## config.mk

```make
export PLATFORM = ihp-sg13g2
export DESIGN_NAME = gray_input_sampler
export DESIGN_NICKNAME = d
export VERILOG_FILES = /design/src/rtl/gray_sampler_pkg.sv /design/src/rtl/sync_2ff.sv /design/src/rtl/gray_input_sampler.sv
export SDC_FILE = /design/constraint.sdc
export NUM_CORES = 1
export LEC_CHECK = 0
export BUFFER_PORTS_ARGS = -buffer_cell sg13g2_buf_2
export CORE_MARGIN = 18
export CORE_UTILIZATION = 55
export CTS_CLUSTER_SIZE = 5
export DETAILED_ROUTE_END_ITERATION = 16
export PLACE_DENSITY_LB_ADDON = 0.15
export SLEW_MARGIN = 20
export SYNTH_ARGS = -nofsm -noshare
export SYNTH_HDL_FRONTEND = slang
export SYNTH_SLANG_ARGS = --single-unit
```

## constraint.sdc

```tcl
create_clock -name clk -period 2.7 [get_ports clk]
set_input_delay 0.135 -clock clk [delete_from_list [all_inputs] [get_ports clk]]
set_output_delay 0.135 -clock clk [all_outputs]
set_load 0.05 [all_outputs]
```

## src/rtl/gray_sampler_pkg.sv

```systemverilog
// Shared types and constants for the Gray switch sampler.
package gray_sampler_pkg;

    localparam int GRAY_W = 4;

    typedef enum logic {
        STABLE,
        SETTLE
    } sampler_state_t;

endpackage

```

## src/rtl/sync_2ff.sv

```systemverilog
// Two-stage synchronizer for asynchronous level inputs such as board switches.
module sync_2ff #(
    parameter int WIDTH = 1
) (
    input  logic             clk,
    input  logic             rst_n,
    input  logic [WIDTH-1:0] d,
    output logic [WIDTH-1:0] q
);

    logic [WIDTH-1:0] meta_q;
    logic [WIDTH-1:0] sync_q;

    always_ff @(posedge clk or negedge rst_n) begin
        if (!rst_n) begin
            meta_q <= '0;
            sync_q <= '0;
        end else begin
            meta_q <= d;
            sync_q <= meta_q;
        end
    end

    assign q = sync_q;

endmodule

```

## src/rtl/gray_input_sampler.sv

```systemverilog
// Synchronizes and debounces a raw switch Gray word, presenting one stable
// registered word with an update pulse and an illegal-step flag.
module gray_input_sampler
    import gray_sampler_pkg::*;
#(
    parameter int WIDTH         = GRAY_W,
    parameter int STABLE_CYCLES = 500000
) (
    input  logic             clk,
    input  logic             rst_n,
    input  logic [WIDTH-1:0] gray_raw,
    output logic [WIDTH-1:0] gray_out,
    output logic             gray_valid,
    output logic             step_err,
    output logic             settling
);

    localparam int               CNT_W   = $clog2(STABLE_CYCLES);
    localparam logic [CNT_W-1:0] CNT_MAX = CNT_W'(STABLE_CYCLES - 1);
    localparam logic [CNT_W-1:0] CNT_ONE = CNT_W'(1);
    localparam logic [WIDTH-1:0] W_ONE   = WIDTH'(1);

    sampler_state_t   state_q, state_d;
    logic [WIDTH-1:0] sync_q;
    logic [WIDTH-1:0] cand_q, cand_d;
    logic [WIDTH-1:0] gray_q, gray_d;
    logic [CNT_W-1:0] cnt_q, cnt_d;
    logic             valid_q, valid_d;
    logic             err_q, err_d;
    logic             settling_q;
    logic [WIDTH-1:0] diff;
    logic             one_bit_step;

    sync_2ff #(.WIDTH(WIDTH)) u_sync (
        .clk   (clk),
        .rst_n (rst_n),
        .d     (gray_raw),
        .q     (sync_q)
    );

    // popcount == 1 is equivalent to: nonzero and a power of two
    assign diff         = cand_q ^ gray_q;
    assign one_bit_step = (diff != '0) && ((diff & (diff - W_ONE)) == '0);

    always_comb begin
        state_d = state_q;
        cand_d  = cand_q;
        gray_d  = gray_q;
        cnt_d   = cnt_q;
        valid_d = 1'b0;
        err_d   = 1'b0;
        case (state_q)
            STABLE: begin
                if (sync_q != gray_q) begin
                    cand_d  = sync_q;
                    cnt_d   = '0;
                    state_d = SETTLE;
                end
            end
            SETTLE: begin
                if (sync_q == gray_q) begin
                    cnt_d   = '0;
                    state_d = STABLE;
                end else if (sync_q != cand_q) begin
                    cand_d = sync_q;
                    cnt_d  = '0;
                end else if (cnt_q == CNT_MAX) begin
                    gray_d  = cand_q;
                    valid_d = 1'b1;
                    err_d   = !one_bit_step;
                    cnt_d   = '0;
                    state_d = STABLE;
                end else begin
                    cnt_d = cnt_q + CNT_ONE;
                end
            end
            default: state_d = STABLE;
        endcase
    end

    // settling follows the next state so it lines up with state_q itself
    always_ff @(posedge clk or negedge rst_n) begin
        if (!rst_n) begin
            state_q    <= STABLE;
            cand_q     <= '0;
            gray_q     <= '0;
            cnt_q      <= '0;
            valid_q    <= 1'b0;
            err_q      <= 1'b0;
            settling_q <= 1'b0;
        end else begin
            state_q    <= state_d;
            cand_q     <= cand_d;
            gray_q     <= gray_d;
            cnt_q      <= cnt_d;
            valid_q    <= valid_d;
            err_q      <= err_d;
            settling_q <= (state_d == SETTLE);
        end
    end

    assign gray_out   = gray_q;
    assign gray_valid = valid_q;
    assign step_err   = err_q;
    assign settling   = settling_q;

endmodule
```

; ---- Word level (Yosys, flattened, before mapping)
; Cells that the tools add are included.
; Widths: inputs -> output; s select.
[totals]
register_bits = 38
in_bits = 6
output_inout_bits = 7
wordCells = 50
[classes]
add_sub_neg = 2
n_eq_ne = 7
mux = 22
bitwise_logic = 5
n_reduce_logical = 6
[ops]
columns = cell, count
row1 = $mux 19, 4
row2 = $pmux 19 s2, 1
row3 = $add 19x1->19 const B, 1
row4 = $eq 19x19->1 const B, 1
row5 = $mux 1, 12
row6 = $mux 4, 3
row7 = $ne 4x4->1, 2
row8 = $pmux 4 s2, 1
row9 = $and 4x4->4, 1
row10 = $eq 4x4->1, 1
row11 = $logic_not 4->1, 1
row12 = $ne 2x2->1 const B, 2
row13 = $reduce_and 4->1, 1
row14 = $reduce_bool 4->1, 1
row15 = $sub 4x1->4 const B, 1
row16 = $xor 4x4->4, 1
row17 = $not 1->1, 3
row18 = $reduce_and 3->1, 1
row19 = $ne 2x1->1 const B, 1
row20 = $pmux 1 s2, 1
row21 = $logic_and 1x1->1, 1
row22 = $logic_not 1->1, 1

; ---- Logic depth before layout (Yosys ltp)
; Gate-level depths: netlist of the first run.
[logic_depth]
depth_word = 10
ltp_mapped = 7
depth_no_buf = 5

; ---- By module
; A second synthesis of the first run with hierarchy kept.
[unflattened]
cells_unflattened = 187
hier_area_um2 = 3441.7
[by_module_without_submodules]
columns = mod, n_inst, cells_each, area_each_um2, seq_area_each_um2
row1 = gray_input_sampler, 1, 179, 3049.8, 1469.7
row2 = sync_2ff, 1, 8, 391.9, 391.9

; ---- Least setup slack after synthesis of the first run
; Ideal clock, no wire load.
[synth_timing]
kind = register to register
startpoint = reg gray_q[2] (netlist: gray_out[2])
endpoint = reg cnt_q[10]
setup_ns = 0.127
arrival_time_ns = 1.185
required_time_ns = 2.573
slack_ns = 1.388
stages_incl_launch_ff = 8
path_buffers = 2
path_cell_list = dfrbpq_1 > xor2_1 > nor4_2 > buf_8 > nor2b_2 > buf_8 > a21oi_1 > o21ai_1
[synth_via]
elab_chain_cells = 3
elab_cells_between_ends = 5
classes_between = 3 x eq/ne / 2 x mux
[synth_rtl]
columns = item, line_no
row1 = "start, declared", gray_input_sampler.sv:26  ; logic [WIDTH-1:0] gray_q, gray_d;
row2 = "start signal, assigned", gray_input_sampler.sv:94  ; gray_q <= gray_d;
row3 = $eq 4x4->1, gray_input_sampler.sv:61  ; if (sync_q == gray_q) begin
row4 = $mux 19, gray_input_sampler.sv:61
row5 = $pmux 19 s2, gray_input_sampler.sv:52  ; case (state_q)
row6 = "end signal, assigned", gray_input_sampler.sv:95  ; cnt_q <= cnt_d;
row7 = "end, declared", gray_input_sampler.sv:27  ; logic [CNT_W-1:0] cnt_q, cnt_d;
; Parallel ways exist; a longest one is shown, timed or not.
; A chain may end at the register's enable or synchronous reset.

; ---- Worst setup path in the final report of the first run
[layout_timing]
startpoint = reg cnt_q[0]
endpoint = reg cnt_q[12]
[layout_via]
elab_chain_cells = 5
elab_cells_between_ends = 6
classes_between = 1 x add/sub / 1 x eq/ne / 4 x mux
[layout_rtl]
columns = item, line_no
row1 = $add 19x1->19 or $eq 19x19->1 (tied branches), "gray_input_sampler.sv:74, gray_input_sampler.sv:67"
row2 = $mux 19 *, gray_input_sampler.sv:67  ; end else if (cnt_q == CNT_MAX) begin
row3 = $mux 19 *, gray_input_sampler.sv:64  ; end else if (sync_q != cand_q) begin
row4 = $mux 19 *, gray_input_sampler.sv:61
row5 = $pmux 19 s2 *, gray_input_sampler.sv:52
; Mark *: on every way between the ends. The rest lies on a longest branch, timed or not.

==> run metrics, run 1 <==
Synth Instances 184; mean area per synthesized cell 19.0 sq um; total power divided by cell area 280 mW/mm^2; Post-synth top cells dfrbpq_1 (38), o21ai_1 (14), nand4_1 (12); top cells by area, synth dfrbpq_1 (53%), mux2_1 (5.7%), xor2_1 (4.2%); FF-to-FF path depth 6; Routed Antenna Nets 0; Finished Core Util 0.632; CTS tree done; CTS max path bufs 2; post-CTS sizing 0; register area share after synthesis 0.533; CTS Root Cell buf_4; maximum number of pins on one net before global-route repair 9; count leader, synth dfrbpq_1; WL per Instance 24.3 um; Top Ports 13; Worst Path Required 2.82 ns; Setup CP Type register to register; Clk Latency, worst-skew pair between 0.2 and 0.25 ns; Slew HR 0.880; placed cell area 0.00358 sq mm; Yosys cell types 34; RR Endpoint cnt_q[12]$_DFFE_PN0P_; Detail Placement HPWL 3990 um; antenna cells 0; die area 0.0134 sq mm; max_cap viols 0; Metal4 WL about 320 um; die width 116 um; r2r startpoint cnt_q[0]$_DFFE_PN0P_; vias in the first global route 1486; Final min period 1.58 ns; Area Growth Syn to Fin 8.36%; initial antenna violation count 0; TAP cells 0; Worst-Margin Slew ~0.3 ns; Clock transition at path regs 0.04 ns; Fin. Hold Viols 0; DRC Markers 0; FILL cells 306; Fmax 633 MHz; skew final 0.00777 ns; Worst VDD drop 0.00269 V; Synth area leader dfrbpq_1; first-pass GRT wire length 8960 um; total gr overflow 0; dpl ws 1.15 ns; Layout Nets 223; proportion of layout cells with a drive suffix above 1 0.143; row count 20; Reg2Reg Setup Slack approximately 1.1 ns; Crit path top cell by count a21o_1; Post-CTS Hold Buffers 4; worst hold slack 0.147 ns; H-tree depth 3; gr usage total 0.0592; CP max stage cell nand3_1; synth warn 1; number of setup buffers added after CTS 0; PortBufs 12; final setup fails 0; Vias 1470; Metal2 wire length 2600 um; #FFs+latches synth 38; Routed WL approximately 5300 um; post-synth top area share 0.533; Final Slew Violations 0; CTS Sinks 38; Initial Util 0.584; Critical Path End Type register; HP Class input port to asynchronous set/reset pin; CP Max Fanout 8; syn nets 190; crit share post-route 0.585; post-synthesis cell area 0.00349 sq mm; CP max stage delay 0.28 ns; max-fanout violation count 0; Primary FF master, synth dfrbpq_1; WL Metal3 2330 um; Pre-Repair DR Iteration Count 4; Final TNS setup 0 ns; total CTS buffers 9; CP Cell Sequence nand3_1 -> nor3_2 -> buf_1 -> nand4_1 -> a21o_1 -> a21o_1; fin area 0.00379 sq mm; RePlAce Congestion between 0.4 and 0.5; status complete, no violations; RSZ-0062 raised after global routing no; Worst Path Arrival ~1.7 ns; DR iter-0 viols roughly 100; PnR worst setup slack 1.12 ns; Die Y between 100 and 150 um; core area 0.00599 sq mm; CP startpoint kind register; DR vias/cell 6.77; Leakage 156 nW
## logic make-up (layout without fill, tap and decap cells)
kind of cell,after synthesis,in the layout,share of synthesized area
AOI/OAI and AO/OA,30,30,0.0831
xor gates and xnor gates,16,16,0.0665
buffers and inverters,15,48,0.0462
muxes,11,11,0.0571
and+or+nand+nor,74,74,0.214
DFF,38,38,0.533
## through the flow
stage                     std cells  power, mW
final                           217       1.06
after global routing            217       1.09
after detailed placement        202      0.820
after CTS                       217       1.07
after global placement          202      0.818
after floorplan                 184      0.804
## cell usage in the layout (no fill, tap or decap)
cell type       n
and3_1          2
and4_2          1
xor2_1         10
buf_1          13
nor4_1          4
nor3_2          3
nand2_1        11
buf_4           9
a21o_1          4
nand4_1        12
nor4_2          1
nand3b_1        1
or3_1           2
nor2_2          1
or3_2           1
and2_1          2
and3_2          1
nand2b_1        1
nor3_1          3
nor2b_1         4
and4_1          1
inv_1          10
a22oi_1         2
xnor2_1         6
dlygate4sd3_1   4
o21ai_1        14
or4_1           1
dfrbpq_1       38
nand2_2         1
buf_2          12
nand3_1        10
a21oi_1        10
mux2_1         11
nor2b_2         1
nor2_1         10
## final cells by class
type,instances,area (sq um),share of cell area
inverter,8,43.5,0.0115
clock inverter,2,10.9,0.00287
sequential,38,1860,0.492
timing repair buffer,29,269,0.0709
multi-input combinational,131,1470,0.389
clock buffer,9,131,0.0345
## report_power, final
group,switching [mW],internal [mW]
Sequential,0.00653,0.763
Combinational,0.0240,0.0207
Clock,0.121,0.124
## worst max path at each step
| stage | from | end | slack, ns | cells past startpoint |
|---|---|---|---|---|
| final | cnt_q[0]$_DFFE_PN0P_ | cnt_q[12]$_DFFE_PN0P_ | 1.12 | 6 |
| after global routing | gray_out[2]$_DFFE_PN0P_ | cnt_q[4]$_DFFE_PN0P_ | 1.01 | 7 |
| after CTS | gray_out[2]$_DFFE_PN0P_ | cnt_q[3]$_DFFE_PN0P_ | 1.15 | 7 |
| after detailed placement | cnt_q[0]$_DFFE_PN0P_ | cnt_q[12]$_DFFE_PN0P_ | 1.15 | 6 |
| after global placement | gray_out[2]$_DFFE_PN0P_ | cnt_q[3]$_DFFE_PN0P_ | 1.19 | 7 |
| after floorplan | gray_out[2]$_DFFE_PN0P_ | cnt_q[10]$_DFFE_PN0P_ | 1.39 | 7 |
## sequential cells by signal, indices dropped and copies added (netlist names)
name and count:
gray_valid 1, cnt_q 19, step_err 1, u_sync.meta_q 4, cand_q 4, settling 1, gray_out 4, u_sync.q 4
## worst max-delay path: cells and delay by family (launching register included)
kind                   cells  cell delay [ns]
buffers and inverters      1             0.22
flip-flops                 1             0.24
AO/OA/AOI/OAI              2             0.27
AND/OR/NAND/NOR            3             0.74
## routing by layer
layer | up-vias | track usage | part of all wire
Metal1 | 752 | - | -
Metal2 | 654 | 0.150 | 0.49
Metal3 | 59 | 0.0926 | 0.44
Metal4 | 5 | 0.00140 | 0.061
Metal5 | - | 0 | 0.0023
No activity file was read; power rests on OpenSTA's default activity.
==> inputs of run 2 (changes only) <==
Settings changed: CORE_UTILIZATION 55 to 53.
Clock period 2.7 ns to 1.4 ns, I/O delays scaled along.
==> run 2 against run 1 <==
Against the previous run:
- clock-buffer cell count is the same
- setup slack lost 1.0 ns
- cell count rose by 7.8%
- non-clock buffer count up 17
- total power is 95% higher
- sequential share of layout area fell by 2.2 points
- core utilization shrank 1.3 points
- largest power group unchanged
- highest routed layer is now Metal4
==> run metrics, run 2 (synthesis results as in run 1) <==
status complete, no violations (unchanged); max_cap viols 0 (unchanged); Worst VDD drop 0.00352 V (was 0.00269 V); Die Y 117 um (was 116 um); critical path's top delay family simple AND/OR/NAND/NOR gates (unchanged); Detail Placement HPWL 3990 um (about the same); WP buf/inv 2 (was 1); RePlAce Congestion 0.464 (about the same); Area Growth Syn to Fin 13.5% (was 8.36%); crit share post-route 0.928 (was 0.585); P_sw 301 uW (was 152 uW); WL per Instance 23.6 um (was 24.3 um); Initial Util 0.546 (was 0.584); Worst Path Required 1.49 ns (was 2.82 ns); clock group share of total power 0.232 (about the same); Int Power 1.76 mW (was 908 uW); Finished Core Util 0.620 (was 0.632); CP Cell Sequence xor2_1 -> nor4_2 -> buf_2 -> nor2b_2 -> buf_1 -> a21oi_1 -> o21ai_1 (was nand3_1 -> nor3_2 -> buf_1 -> nand4_1 -> a21o_1 -> a21o_1); Setup CP Type register to register (unchanged); DRC Markers 0 (unchanged); Reg2Reg Setup Slack 0.10 ns (was 1.12 ns); CP max stage cell dfrbpq_2 (was nand3_1); Final TNS setup 0 ns (unchanged); PortBufs 12 (unchanged); most common cell after layout, fill and taps aside dfrbpq_1 (unchanged); commonest cells after routing, fill and taps aside dfrbpq_1 (37), buf_1 (23), buf_2 (16) (was dfrbpq_1 (38), o21ai_1 (14), buf_1 (13)); CTS Root Cell buf_4 (unchanged); CTS max path bufs 2 (unchanged); PnR worst setup slack 0.101 ns (was 1.12 ns); CTS tree done (unchanged); CP max stage delay 0.22 ns (was 0.28 ns); first-pass GRT wire length 9000 um (was 8960 um); dpl ws -0.0248 ns (was 1.15 ns); total gr overflow 0 (unchanged); total power divided by cell area 520 mW/mm^2 (was 280 mW/mm^2); switching share of power 0.146 (was 0.143); Worst Path Arrival 1.39 ns (was 1.70 ns); WL Metal3 2510 um (was 2330 um); Clock transition at path regs 0.04 ns (about the same); Top Layer Used Metal4 (was Metal5); TAP cells 0 (unchanged); row count 21 (was 20); CP startpoint kind register (unchanged); FILL cells 314 (was 306); max-fanout violation count 0 (unchanged); DR iter-0 viols 65 (was 104); fin area 0.00397 sq mm (was 0.00379 sq mm); largest register by flop count cnt_q (unchanged); placed cell area 0.00368 sq mm (was 0.00358 sq mm); HP Class input port to asynchronous set/reset pin (unchanged); r2r startpoint gray_out[2]$_DFFE_PN0P_ (was cnt_q[0]$_DFFE_PN0P_); Metal2 wire length 2900 um (was 2600 um); Layout Nets 240 (was 223); DR vias/cell 6.38 (was 6.77); worst hold slack 0.100 ns (was 0.147 ns); Routed WL 5530 um (was 5260 um); number of flip-flops in the largest register 19 (unchanged); final setup fails 0 (unchanged); initial antenna violation count 0 (unchanged); RSZ-0062 raised after global routing no (unchanged); Combinational Power Share 0.049 (was 0.042); Fin. Hold Viols 0 (unchanged); FF-to-FF path depth 7 (was 6); Top Ports 13 (unchanged); vias in the first global route 1509 (was 1486); total CTS buffers 9 (unchanged); gr usage total 0.0595 (was 0.0592); die width 117 um (was 116 um); core area 0.00640 sq mm (was 0.00599 sq mm); proportion of layout cells with a drive suffix above 1 0.171 (was 0.143); RR Endpoint cnt_q[3]$_DFFE_PN0P_ (was cnt_q[12]$_DFFE_PN0P_); H-tree depth 3 (unchanged); antenna cells 0 (unchanged); Pre-Repair DR Iteration Count 4 (unchanged); Worst-Margin Slew 0.263 ns (was 0.300 ns); CTS Sinks 38 (unchanged); Fmax 770 MHz (was 633 MHz); maximum number of pins on one net before global-route repair 9 (unchanged); Final Slew Violations 0 (unchanged); Metal4 WL 119 um (was 319 um); Clk Latency, worst-skew pair 0.23 ns (was 0.22 ns); Vias 1492 (was 1470); CP Max Fanout 8 (unchanged); skew final 0.00609 ns (was 0.00777 ns); Critical Path End Type register (unchanged); Final min period 1.30 ns (was 1.58 ns); Slew HR 0.895 (was 0.880); Routed Antenna Nets 0 (unchanged); sequential share of power 0.719 (was 0.726); Leakage 175 nW (was 156 nW); die area 0.0137 sq mm (was 0.0134 sq mm)
-- run 2: worst reg2reg max path, stage delays in order, from the launching register on --
cell and delay, ns:
dfrbpq_2 0.22, xor2_1 0.13, nor4_2 0.18, buf_2 0.16, nor2b_2 0.21, buf_1 0.14, a21oi_1 0.05, o21ai_1 0.09
-- run 2: stage by stage --
step	cells	total power, mW
after floorplan	184	1.55
after global placement	211	1.58
after detailed placement	211	1.59
after CTS	228	2.07
after global routing	234	2.13
final	234	2.06
-- run 2: metal layers --
metal | track usage | vias up
Metal2 | 0.151 | 675
Metal3 | 0.0940 | 35
Metal4 | 0 | 0
Metal1 | - | 782
Metal5 | 0 | -
-- run 2: layout make-up --
cell class / instances / area (sq um) / area share
sequential: 38 / 1860 / 0.470
inverter: 8 / 43.5 / 0.0110
clock inverter: 2 / 10.9 / 0.00274
multi-input combinational: 131 / 1480 / 0.373
clock buffer: 9 / 131 / 0.0329
timing repair buffer: 46 / 439 / 0.111
-- run 2: how the worst max path moves through the flow --
stage / start / end / slack (ns) / depth (start not counted)
after floorplan: gray_out[2]$_DFFE_PN0P_ / cnt_q[10]$_DFFE_PN0P_ / 0.09 / 7
after global placement: cand_q[3]$_DFFE_PN0P_ / cnt_q[17]$_DFFE_PN0P_ / 0.02 / 7
after detailed placement: cand_q[2]$_DFFE_PN0P_ / cnt_q[15]$_DFFE_PN0P_ / -0.02 / 7
after CTS: gray_out[2]$_DFFE_PN0P_ / cnt_q[1]$_DFFE_PN0P_ / 0.03 / 7
after global routing: gray_out[2]$_DFFE_PN0P_ / cnt_q[10]$_DFFE_PN0P_ / 0.002 / 8
final: gray_out[2]$_DFFE_PN0P_ / cnt_q[3]$_DFFE_PN0P_ / 0.10 / 7
-- run 2: what timing repair did --
action,CTS,global route
setup buffers,2,6
hold buffers,4,0
pin swaps,1,4
gates resized for setup,0,3
endpoints found under the setup margin,4,21
endpoints found under the hold margin,4,0
-- run 2: power groups by stage --
stage	Clock, mW	Sequential, mW	Combinational [mW]
2_1_floorplan	0	1.50	0.0519
3_3_place_gp	0	1.50	0.0860
3_5_place_dp	0	1.50	0.0883
4_1_cts	0.490	1.48	0.0969
5_1_grt	0.534	1.48	0.112
6_report	0.478	1.48	0.102
==> inputs of run 3 (changes only) <==
Settings changed: PLACE_DENSITY set to 0.85, PLACE_DENSITY_LB_ADDON 0.15 to not set.
==> run 3 against run 2 <==
Against the previous run:
- clock-buffer cell count stayed put
- global-route usage is 0.22 points lower
- non-clock buffer count is 1 lower
- die area stayed put
- highest routed layer unchanged
==> run metrics, run 3 (synthesis results as in run 1) <==
Metal3 Usage GRT 0.0813 (was 0.0940); final setup fails 0 (unchanged); Worst Path Arrival 1.42 ns (was 1.39 ns); Worst-Margin Slew 0.240 ns (was 0.263 ns); CP Max Fanout 7 (was 8); total power divided by cell area 525 mW/mm^2 (was 520 mW/mm^2); Finished Core Util 0.612 (was 0.620); fin area 0.00392 sq mm (was 0.00397 sq mm); Detail Placement HPWL 3840 um (was 3990 um); Die Y 117 um (unchanged); DR iter-0 viols 87 (was 65); Layout Nets 239 (was 240); die width 117 um (unchanged); Worst Path Required 1.51 ns (was 1.49 ns); Vias 1496 (was 1492); Slew HR 0.904 (was 0.895); CTS Root Cell buf_4 (unchanged); row count 21 (unchanged); Final Slew Violations 0 (unchanged); TAP cells 0 (unchanged); Metal4 usage 0.00244 (was 0); Worst VDD drop 0.00531 V (was 0.00352 V); WL per Instance 22.7 um (was 23.6 um); Leakage 176 nW (was 175 nW); most common cell after layout, fill and taps aside dfrbpq_1 (unchanged); Clock transition at path regs 0.04 ns (about the same); initial antenna violation count 0 (unchanged); Reg2Reg Setup Slack 0.09 ns (was 0.10 ns); grt peak-use layer Metal2 (unchanged); crit share post-route 0.936 (was 0.928); clock group share of total power 0.234 (was 0.232); PortBufs 12 (unchanged); status complete, no violations (unchanged); switching share of power 0.146 (about the same); Final min period 1.31 ns (was 1.30 ns); Top Ports 13 (unchanged); CTS Sinks 38 (unchanged); Area Growth Syn to Fin 12.0% (was 13.5%); Setup CP Type register to register (unchanged); Initial Util 0.546 (unchanged); dpl ws 0.0655 ns (was -0.0248 ns); Routed Antenna Nets 0 (unchanged); core area 0.00640 sq mm (unchanged); PnR worst setup slack 0.0892 ns (was 0.101 ns); total CTS buffers 9 (unchanged); largest register by flop count cnt_q (unchanged); Fin. Hold Viols 0 (unchanged); CTS tree done (unchanged); HP Class input port to asynchronous set/reset pin (unchanged); Combinational Power Share 0.044 (was 0.049); Pre-Repair DR Iteration Count 4 (unchanged); maximum number of pins on one net before global-route repair 9 (unchanged); gr usage total 0.0573 (was 0.0595); Routed WL 5300 um (was 5530 um); Int Power 1.75 mW (was 1.76 mW); Fmax 763 MHz (was 770 MHz); sequential share of power 0.722 (was 0.719); Metal2 wire length 2830 um (was 2900 um); die area 0.0137 sq mm (unchanged); worst hold slack 0.0817 ns (was 0.100 ns); FILL cells 322 (was 314); skew final 0.00745 ns (was 0.00609 ns); WL Metal3 2260 um (was 2510 um); antenna cells 0 (unchanged); commonest cells after routing, fill and taps aside dfrbpq_1 (38), buf_1 (26), buf_2 (15) (was dfrbpq_1 (37), buf_1 (23), buf_2 (16)); H-tree depth 3 (unchanged); RePlAce Congestion 0.468 (was 0.464); number of flip-flops in the largest register 19 (unchanged); placed cell area 0.00364 sq mm (was 0.00368 sq mm); CP startpoint kind register (unchanged); DR vias/cell 6.42 (was 6.38); Metal4 WL 210 um (was 119 um); Clk Latency, worst-skew pair 0.23 ns (about the same); first-pass GRT wire length 8710 um (was 9000 um); max-fanout violation count 0 (unchanged); CTS max path bufs 2 (unchanged); GR Metal2 Demand/Resource 0.156 (was 0.151); proportion of layout cells with a drive suffix above 1 0.150 (was 0.171); area of the multi-input gates 0.00148 sq mm (unchanged); DRC Markers 0 (unchanged); P_sw 301 uW (about the same); max_cap viols 0 (unchanged); total gr overflow 0 (unchanged); Register Area 0.00186 sq mm (about the same); Critical Path End Type register (unchanged); vias in the first global route 1477 (was 1509)
## run 3: cell type report
class / instances / area share
inverters: 8 / 0.0111
clock buffers: 9 / 0.0334
multi-input cells: 131 / 0.378
flip-flops and latches: 38 / 0.475
clock inverters: 2 / 0.00278
repair buffers: 45 / 0.0996
## run 3: path summary, 6_finish.rpt
kind | to | cells after the start | start
worst min register to register | u_sync.q[0]$_DFF_PN0_ | 0 | u_sync.meta_q[0]$_DFF_PN0_
worst min-delay path | cnt_q[3]$_DFFE_PN0P_ | 1 | rst_n
min in group clk | u_sync.q[0]$_DFF_PN0_ | 0 | u_sync.meta_q[0]$_DFF_PN0_
worst max-delay path | gray_out[1]$_DFFE_PN0P_ | 5 | cnt_q[0]$_DFFE_PN0P_
worst max register to register | gray_out[1]$_DFFE_PN0P_ | 5 | cnt_q[0]$_DFFE_PN0P_
max in group asynchronous | cand_q[3]$_DFFE_PN0P_ | 2 | rst_n
## run 3: per-layer routing
layer / part of all wire / up-vias
Metal4: 0.040 / 0
Metal2: 0.53 / 665
Metal3: 0.43 / 45
Metal5: 0 / -
Metal1: - / 786
## run 3: power groups by stage
stage	Sequential, mW	Combinational [mW]	Clock (mW)
final	1.48	0.0911	0.480
after global routing	1.48	0.102	0.539
after CTS	1.48	0.0890	0.493
after detailed placement	1.50	0.0816	0
after global placement	1.50	0.0790	0
after floorplan	1.50	0.0519	0
## run 3: metrics by stage
stage / instances / power, mW / setup TNS, ns
after global routing: 233 / 2.12 / -0.0181
final: 233 / 2.06 / 0
after floorplan: 184 / 1.55 / 0
after global placement: 210 / 1.58 / 0
after detailed placement: 210 / 1.58 / 0
after CTS: 225 / 2.07 / 0
## run 3: critical path, stage by stage (launching register included)
cell and delay (ns):
dfrbpq_1 0.24, and3_2 0.20, nand4_1 0.22, or3_1 0.22, nor2_2 0.12, mux2_1 0.19
## run 3: timing repair
| action | 4_1_cts | 5_1_grt |
|---|---|---|
| gates resized for setup | 0 | 1 |
| setup buffers | 0 | 8 |
| endpoints found under the hold margin | 4 | 0 |
| endpoints found under the setup margin | 0 | 12 |
| hold buffers | 4 | 0 |
